<file path="src/rtl/oam_dma.sv">
// Sprite DMA engine: on a CPU write to $4014 it halts the CPU and copies one
// 256-byte page into sprite RAM through repeated $2004 writes.
module oam_dma #(
  parameter int RD_LATENCY = 1
) (
  input  logic        clk,
  input  logic        rst,
  input  logic [15:0] cpu_addr,
  input  logic [7:0]  cpu_data_in,
  input  logic        cpu_write_en,
  input  logic [7:0]  bus_data_in,
  output logic        dma_active,
  output logic        cpu_halt,
  output logic [15:0] dma_addr,
  output logic [7:0]  dma_data_out,
  output logic        dma_write_en,
  output logic        dma_read_en,
  output logic        dma_done
);

  typedef enum logic [1:0] {IDLE, READ, WAIT, WRITE} state_t;

  // Index of the final WAIT cycle; unused when reads return in the same cycle.
  localparam logic [1:0] WAIT_LAST = (RD_LATENCY > 0) ? 2'(RD_LATENCY - 1) : 2'd0;

  state_t      state;
  state_t      next_state;
  logic [7:0]  page;
  logic [7:0]  index;
  logic [7:0]  data_latch;
  logic [1:0]  wait_cnt;
  logic        done_q;
  logic        trigger;
  logic        wait_last;
  logic        last_byte;

  assign trigger   = cpu_write_en && (cpu_addr == 16'h4014);
  assign wait_last = (wait_cnt == WAIT_LAST);
  assign last_byte = (index == 8'hFF);

  always_ff @(posedge clk or posedge rst) begin
    if (rst) begin
      state <= IDLE;
    end else begin
      state <= next_state;
    end
  end

  always_comb begin
    next_state = state;
    case (state)
      IDLE:    if (trigger) next_state = READ;
      READ:    next_state = (RD_LATENCY == 0) ? WRITE : WAIT;
      WAIT:    if (wait_last) next_state = WRITE;
      WRITE:   next_state = last_byte ? IDLE : READ;
      default: next_state = IDLE;
    endcase
  end

  // Page/index/latch bookkeeping; triggers outside IDLE are deliberately ignored.
  always_ff @(posedge clk or posedge rst) begin
    if (rst) begin
      page       <= 8'h00;
      index      <= 8'h00;
      data_latch <= 8'h00;
      wait_cnt   <= 2'd0;
      done_q     <= 1'b0;
    end else begin
      done_q <= (state == WRITE) && last_byte;
      case (state)
        IDLE: begin
          if (trigger) begin
            page  <= cpu_data_in;
            index <= 8'h00;
          end
        end
        READ: begin
          wait_cnt <= 2'd0;
          if (RD_LATENCY == 0) data_latch <= bus_data_in;
        end
        WAIT: begin
          wait_cnt <= wait_cnt + 2'd1;
          if (wait_last) data_latch <= bus_data_in;
        end
        WRITE: begin
          if (!last_byte) index <= index + 8'd1;
        end
        default: ;
      endcase
    end
  end

  always_comb begin
    dma_active   = 1'b0;
    cpu_halt     = 1'b0;
    dma_addr     = 16'h0000;
    dma_data_out = 8'h00;
    dma_write_en = 1'b0;
    dma_read_en  = 1'b0;
    dma_done     = done_q;
    case (state)
      READ: begin
        dma_active  = 1'b1;
        cpu_halt    = 1'b1;
        dma_addr    = {page, index};
        dma_read_en = 1'b1;
      end
      WAIT: begin
        dma_active = 1'b1;
        cpu_halt   = 1'b1;
        dma_addr   = {page, index};
      end
      WRITE: begin
        dma_active   = 1'b1;
        cpu_halt     = 1'b1;
        dma_addr     = 16'h2004;
        dma_data_out = data_latch;
        dma_write_en = 1'b1;
      end
      default: ;
    endcase
  end

endmodule

</file>
<file path="config.mk">
export PLATFORM = ihp-sg13g2
export DESIGN_NAME = oam_dma
export DESIGN_NICKNAME = d
export VERILOG_FILES = /design/src/rtl/oam_dma.sv
export SDC_FILE = /design/constraint.sdc
export NUM_CORES = 1
export LEC_CHECK = 0
export BUFFER_PORTS_ARGS = -buffer_cell sg13g2_buf_2
export CELL_PAD_IN_SITES_DETAIL_PLACEMENT = 0
export CELL_PAD_IN_SITES_GLOBAL_PLACEMENT = 2
export CORE_ASPECT_RATIO = 0.9
export CORE_MARGIN = 30
export CORE_UTILIZATION = 31
export CTS_CLUSTER_DIAMETER = 100
export DETAILED_ROUTE_END_ITERATION = 8
export GPL_TIMING_DRIVEN = 0
export PLACE_DENSITY = 0.89
export RECOVER_POWER = 50
export REMOVE_ABC_BUFFERS = 1
export SYNTH_ARGS = -nofsm -noshare
export SYNTH_HDL_FRONTEND = slang
export SYNTH_SLANG_ARGS = --single-unit
</file>
<file path="constraint.sdc">
create_clock -name clk -period 1.25 [get_ports clk]
set_input_delay 0.0625 -clock clk [delete_from_list [all_inputs] [get_ports clk]]
set_output_delay 0.0625 -clock clk [all_outputs]
set_load 0.005 [all_outputs]
</file>
## Yosys cells after proc, flatten, opt, wreduce, memory -nomap -nowiden

Cells that the tools add are included.

- Register bits: 29
- Bits of input ports: 35
- Output and inout port bits: 29
- Logic and storage cells: 41

- Reductions and logical operators: 12
- $add $sub $neg: 2
- Multiplexer cells: 13
- Equality and inequality tests: 8

Operators by type and width:

| operator | number |
|---|---|
| one-hot mux 16 bit (2 select lines) | 1 |
| 2-to-1 mux 8 bit | 3 |
| == test 16 x 15 -> 1 bit, second input constant | 1 |
| one-hot mux 8 bit (2 select lines) | 1 |
| adder 8 x 1 -> 8 bit, second input constant | 1 |
| == test 8 bit, second input constant | 1 |
| one-hot mux 2 bit (4 select lines) | 1 |
| != test 2 bit, second input constant | 3 |
| AND reduction 2 bit | 3 |
| == test 2 bit, second input constant | 2 |
| logical NOT 2 bit | 2 |
| 2-to-1 mux 1 bit | 4 |
| 2-to-1 mux 2 bit | 2 |
| one-hot mux 2 bit (2 select lines) | 1 |
| nonzero test 2 bit | 2 |
| AND reduction 3 bit | 1 |
| OR reduction 3 bit | 1 |
| adder 2 x 1 -> 2 bit, second input constant | 1 |
| == test 2 x 1 -> 1 bit, second input constant | 1 |
| logical AND 1 bit | 2 |
| OR reduction 2 bit | 1 |

## Logic depth before layout (Yosys ltp)

Gate-level depths: netlist of run 1.

- Depth in word-level cells: 4
- Depth in mapped cells: 7
- Depth with buffers taken out: 4

## Least setup slack after synthesis of run 1

Ideal clock, no wire load.

- Kind: reg-to-reg
- Start point: register state[0]
- End point: register page[0]
- Stages on the path, launching flop included: 8
- Period minus slack after synthesis: 1.113 ns
- Path buffers: 3
- Required time: 1.128 ns
- Setup slack: 0.137 ns
- Data arrival time: 0.991 ns
- Library setup time: 0.122 ns
- Path through: dfrbpq_1 > buf_8 > or2_2 > nor4_2 > and4_1 > buf_8 > buf_16 > mux2_1

- Longest elaborated chain between the ends: 2

RTL lines:

| item | line | source |
|---|---|---|
| start: declaration | 26 | `state_t state;` |
| start signal: assignment | 45 | `state <= next_state;` |
| logical NOT 2 bit | 70 | `case (state)` |
| AND reduction 2 bit (no source line) | -- |  |
| end signal: assignment | 73 | `page <= cpu_data_in;` |
| end: declaration | 28 | `logic [7:0] page;` |

No other way between the ends.
A chain may end at the register's enable or synchronous reset.

## Worst setup path in the final report of run 1

- Start point: register state[0]
- End point: register page[7]

The elaborated chain is that of the path after synthesis.

==> impl_metrics.yaml, run 1 <==
job:
  drv_cap: 0
grt:
  grt_pass1_vias: 1356
  grtUsageTotal_pct: 3.95
  antenna_found_initial: 0
  grt_max_degree: 9
  gr-total-overflow: 0
  grt_pass1_wl_mm: 9.67
sta:
  slew_violations: 0
  finalSetupViolations: 0
  min_period_ns: 1.18
  setup_tns_ns: 0
  period_share_pct: 94.2
  drv_fanout: 0
  slew_headroom_pct: 88.1
  hold_slack_ns: 0.0309
  grt_setup_unrepaired: "no"
  fin_skew_ns: 0.00444
  worst_pin_slew_ns: 0.299
  timing.fmax_mhz: 849
  hold_violations: 0
floorplan:
  core_area_um2: 8510
  n_tap_cell: 0
  die_area_um2: 23500
  io_pins: 64
  rows: 23
  die_w_um: 158
  die_h_um: 148
  initial_core_util_pct: 31.7
setup_path:
  crit_buf_inv: 2
  crit_fanout: 8
  endpoint_kind: "flip-flop"
  worst_setup_path_start_kind: "flip-flop"
  cpPeakStageDelay_ns: 0.24
  cp_data_required_time_ns: 1.35
  regToRegSetupSlack_ns: 0.07
  crit_path_cell_trace: "buf_4 -> or2_2 -> nor4_2 -> and4_2 -> buf_8 -> mux2_2"
  cp_top_family: "simple AND/OR/NAND/NOR gates"
  crit_path_top_delay_cell: "and4_2"
  worstSetupPathType: "reg -> reg"
  cp.arrival_ns: 1.28
clock_tree:
  postCtsHoldBufs: 0
  clk_latency_ns: 0.22
  clk_pin_slew_ns: 0.04
  cts.htree.levels: 3
  clock-sinks: 29
  root_buffer: "buf_4"
  cts_tree: "built"
  cts-buffers-inserted: 9
  clockBufferDepth: 2
final_layout:
  diodes: 0
  final_cell_area_um2: 3500
  fin_nets: 269
  instances_no_fill: 235
  fin_util_pct: 41.1
  drive_gt1_share_pct: 36.2
  syn2layout_area_growth_pct: 29.7
placed_design:
  dpl_cell_area_um2: 3240
  port_buffers: 63
  place_inst: 217
  place_congestion: 0.519
  dp_hpwl_mm: 5.31
route:
  metal3_length_mm: 2.51
  wl_metal4_um: 42
  wl_mm: 6.53
  vias_per_cell: 5.15
  antenna_left: 0
  wire_per_inst_um: 27.8
  drcViolationCount: 0
  num_vias: 1210
  wl_metal2_mm: 3.98
  first_pass_iters: 4
  drt-initial-drc-count: 33
synthesis:
  avgSynthCellArea_um2: 18.2
  synth.distinct_cells: 25
  syn_area_um2: 2700
  yosys_warnings: 1
  yosysSeqAreaShare_pct: 52.7
  synth-seq-cells: 29
  synthCells: 148
power_and_ir_drop:
  power_density_nw_per_um2: 512
  p_leak_nw: 329
  ir_drop_uv: 2540
worst_hold_path:
  hold_path_class: "in -> reg"
run_status:
  status: "completed"
## layer usage
| layer | GRT usage [%] | up-vias | part of all wire [%] |
|---|---|---|---|
| Metal5 | 0 | - | 0 |
| Metal1 | - | 694 | - |
| Metal3 | 5.75 | 8 | 38 |
| Metal4 | 0 | 0 | 0.64 |
| Metal2 | 10.6 | 508 | 61 |
## synthesized netlist by cell type, drive strengths merged
library cell | number | area (um^2)
and4 | 1 | 14.5
dfrbpq | 29 | 1420
nand3 | 4 | 36.3
buf | 8 | 129
nand4 | 3 | 32.7
nor2 | 11 | 79.8
nand2 | 7 | 50.8
nor3 | 5 | 52.6
a21oi | 12 | 109
inv | 10 | 54.4
or2 | 2 | 20.0
and2 | 22 | 200
or4 | 1 | 14.5
xor2 | 1 | 14.5
nand2b | 1 | 9.07
nor4 | 2 | 32.7
mux2 | 17 | 318
nor2b | 3 | 27.2
o21ai | 9 | 81.6
## stage by stage
| stage | power (W) | worst slack [ns] |
|---|---|---|
| floorplan | 0.00126 | -0.00443 |
| global placement | 0.00130 | -0.205 |
| detailed placement | 0.00130 | -0.389 |
| CTS | 0.00180 | -0.00153 |
| global route | 0.00185 | 0.00457 |
| finish | 0.00179 | 0.0725 |
## area by class of cell
cell class,instances,area [um^2]
Fill cell,559,5020
Sequential cell,29,1420
Multi-Input combinational cell,101,1090
Timing Repair Buffer,83,778
Clock buffer,9,131
Inverter,10,54.4
Clock inverter,3,16.3
## layout by cell type, fill, tap and decap left out, drive strengths merged
| cell | count |
|---|---|
| nor2b | 3 |
| o21ai | 9 |
| nand4 | 3 |
| nand2 | 7 |
| dfrbpq | 29 |
| inv | 13 |
| buf | 92 |
| nor2 | 11 |
| or4 | 1 |
| nand3 | 4 |
| and4 | 1 |
| a21oi | 12 |
| or2 | 2 |
| and2 | 22 |
| mux2 | 17 |
| nand2b | 1 |
| nor4 | 2 |
| nor3 | 5 |
| xor2 | 1 |
## cells by family after synthesis
family                 synth area share (%)
AO/OA/AOI/OAI                          7.07
XOR/XNOR                              0.538
buffers and inverters                  6.80
multiplexers                           11.8
AND/OR/NAND/NOR                        21.1
flip-flops                             52.7
## worst register-to-register path: stages, from the launching register on
cell      delay, ns
dfrbpq_2       0.19
buf_4          0.09
or2_2          0.14
nor4_2         0.12
and4_2         0.24
buf_8          0.10
mux2_2         0.17
## what timing repair did
| item | CTS | global route |
|---|---|---|
| pin swaps | 2 | 2 |
| gates resized for setup | 7 | 9 |
| setup buffers | 3 | 4 |
| endpoints found under the hold margin | 0 | 0 |
| endpoints found under the setup margin | 34 | 25 |
## final timing paths
check,start,depth (start not counted),to
worst max-delay path,state[0],6,page[7]
min in group asynchronous,rst,3,page[6]
worst max register to register,state[0],6,page[7]
max in group asynchronous,rst,5,data_latch[1]
worst min register to register,index[7],2,index[7]
worst min-delay path,bus_data_in[4],2,data_latch[4]
## report_power, final
| part | switching, W | internal, W |
|---|---|---|
| Combinational | 0.0000263 | 0.0000388 |
| Clock | 0.000227 | 0.000270 |
| Sequential | 0.00000383 | 0.00122 |
## registers in the layout, indices dropped and copies added (netlist names)
| name | count |
|---|---|
| wait_cnt | 2 |
| page | 8 |
| index | 8 |
| data_latch | 8 |
| dma_done | 1 |
| state | 2 |
No activity file was read; power rests on OpenSTA's default activity.
==> inputs of run 2 (changes only) <==
- CORE_ASPECT_RATIO: 0.9 -> 2
==> impl_metrics.yaml, run 2 (synthesis results as in run 1) <==
route:
  drcViolationCount: 0
  drt-initial-drc-count: 114
  first_pass_iters: 4
  antenna_left: 0
  wl_mm: 6.88
  vias_per_cell: 5.30
  num_vias: 1262
  wire_per_inst_um: 28.9
power_and_ir_drop:
  power_frac_comb_pct: 3.7
  internal-power_w: 0.00153
  ir_drop_uv: 4970
  seqPwrFrac_pct: 68.5
  power_density_nw_per_um2: 509
  clkPwrFrac_pct: 27.8
  p_leak_nw: 318
  swShare_pct: 14.5
  power.switching_w: 0.000260
worst_hold_path:
  hold_path_class: "in -> reg"
floorplan:
  die_h_um: 192
  initial_core_util_pct: 32.1
  io_pins: 64
  n_tap_cell: 0
  rows: 34
  die_area_um2: 24200
  core_area_um2: 8390
  die_w_um: 126
final_layout:
  final_cell_area_um2: 3520
  fin_util_pct: 42.0
  reg.largest.list: "data_latch: 8 flops, index: 8 flops, page: 8 flops"
  syn2layout_area_growth_pct: 30.6
  mostFrequentLayoutCells: "buf_2, dfrbpq_1, and2_1"
  layout_commonest_cell: "buf_2"
  drive_gt1_share_pct: 37.0
  fin_nets: 272
  diodes: 0
  n_fill_cell: 567
sta:
  grt_setup_unrepaired: "no"
  period_share_pct: 96.4
  worst_pin_slew_ns: 0.291
  fin_skew_ns: 0.00281
  slew_headroom_pct: 88.4
  finalSetupViolations: 0
  timing.fmax_mhz: 830
  slew_violations: 0
  hold_violations: 0
  drv_fanout: 0
  min_period_ns: 1.21
  setup_slack_ns: 0.0449
clock_tree:
  cts-buffers-inserted: 9
  clockBufferDepth: 2
  root_buffer: "buf_4"
  clock-sinks: 29
  cts.htree.levels: 3
  clk_pin_slew_ns: 0.04
  cts_tree: "built"
  clk_latency_ns: 0.22
  postCtsHoldBufs: 0
setup_path:
  worst_setup_path_start_kind: "flip-flop"
  endpoint_kind: "flip-flop"
  crit_path_top_delay_cell: "and4_2"
  crit_fanout: 7
  cpMostUsedCell: "buf_8"
  cp_data_required_time_ns: 1.35
  cp.arrival_ns: 1.31
  worstSetupPathType: "reg -> reg"
  cp_top_family: "simple AND/OR/NAND/NOR gates"
  crit_path_cell_trace: "buf_8 -> or2_2 -> nor4_2 -> and4_2 -> buf_8 -> mux2_2"
  cpPeakStageDelay_ns: 0.25
  crit_buf_inv: 2
grt:
  grt_max_degree: 9
  grt_pass1_vias: 1258
  antenna_found_initial: 0
  grtUsageTotal_pct: 4.00
  gr-total-overflow: 0
  grt_pass1_wl_mm: 9.63
placed_design:
  place_congestion: 0.497
  dp_hpwl_mm: 5.67
  place_ws_ns: -0.505
  dpl_cell_area_um2: 3240
  port_buffers: 63
run_status:
  status: "completed"
job:
  drv_cap: 0
==> run 2: changes by cell type in the layout (fill, tap and decap cells not counted) <==
cell,previous run,this run
dfrbpq_1,28,27
dfrbpq_2,1,2
buf_2,59,63
buf_1,17,18
buf_4,14,11
buf_8,2,3
==> run 2: layout make-up <==
cell class | count | area (um^2) | area share, %
clock buffer | 9 | 131 | 3.71
inverter | 10 | 54.4 | 1.55
clock inverter | 3 | 16.3 | 0.464
multi-input combinational | 101 | 1090 | 31.1
timing repair buffer | 86 | 802 | 22.8
sequential | 29 | 1420 | 40.4
==> run 2: path summary, 6_finish.rpt <==
kind | start | endpoint | slack, ns | depth (start not counted)
hold / removal | cpu_data_in[1] | page[1] | 0.03 | 2
max in group asynchronous | rst | page[0] | 0.50 | 5
min in group asynchronous | rst | data_latch[6] | 0.16 | 3
setup / recovery | state[1] | page[7] | 0.04 | 6
setup reg to reg | state[1] | page[7] | 0.04 | 6
hold reg to reg | index[7] | index[7] | 0.30 | 2
==> run 2: through the flow <==
step                      TNS, ns  cells  total power, W  hold WS [ns]
after CTS                       0    229         0.00180        0.0260
after global placement      -2.07    203         0.00130         0.252
final                           0    238         0.00179        0.0315
after detailed placement    -5.20    217         0.00130         0.256
after global routing            0    238         0.00184        0.0169
after floorplan           -0.0220    140         0.00126         0.192
==> run 2: power by group through the flow <==
| stage | Clock, W | Combinational, W | Sequential, W |
|---|---|---|---|
| 3_3_place_gp | 0 | 0.0000601 | 0.00124 |
| 4_1_cts | 0.000506 | 0.0000666 | 0.00123 |
| 3_5_place_dp | 0 | 0.0000661 | 0.00124 |
| 5_1_grt | 0.000542 | 0.0000717 | 0.00123 |
| 6_report | 0.000499 | 0.0000659 | 0.00123 |
| 2_1_floorplan | 0 | 0.0000209 | 0.00124 |
==> run 2: metal layers <==
| layer | global-route usage [%] | wire, um |
|---|---|---|
| Metal2 | 12.3 | 4600 |
| Metal4 | 0 | 22 |
| Metal3 | 4.63 | 2260 |
| Metal5 | 0 | 0 |
==> run 2: repair_timing <==
action	4_1_cts	5_1_grt
pin swaps	2	1
endpoints found under the setup margin	27	21
resized for setup	12	2
setup buffers	2	9
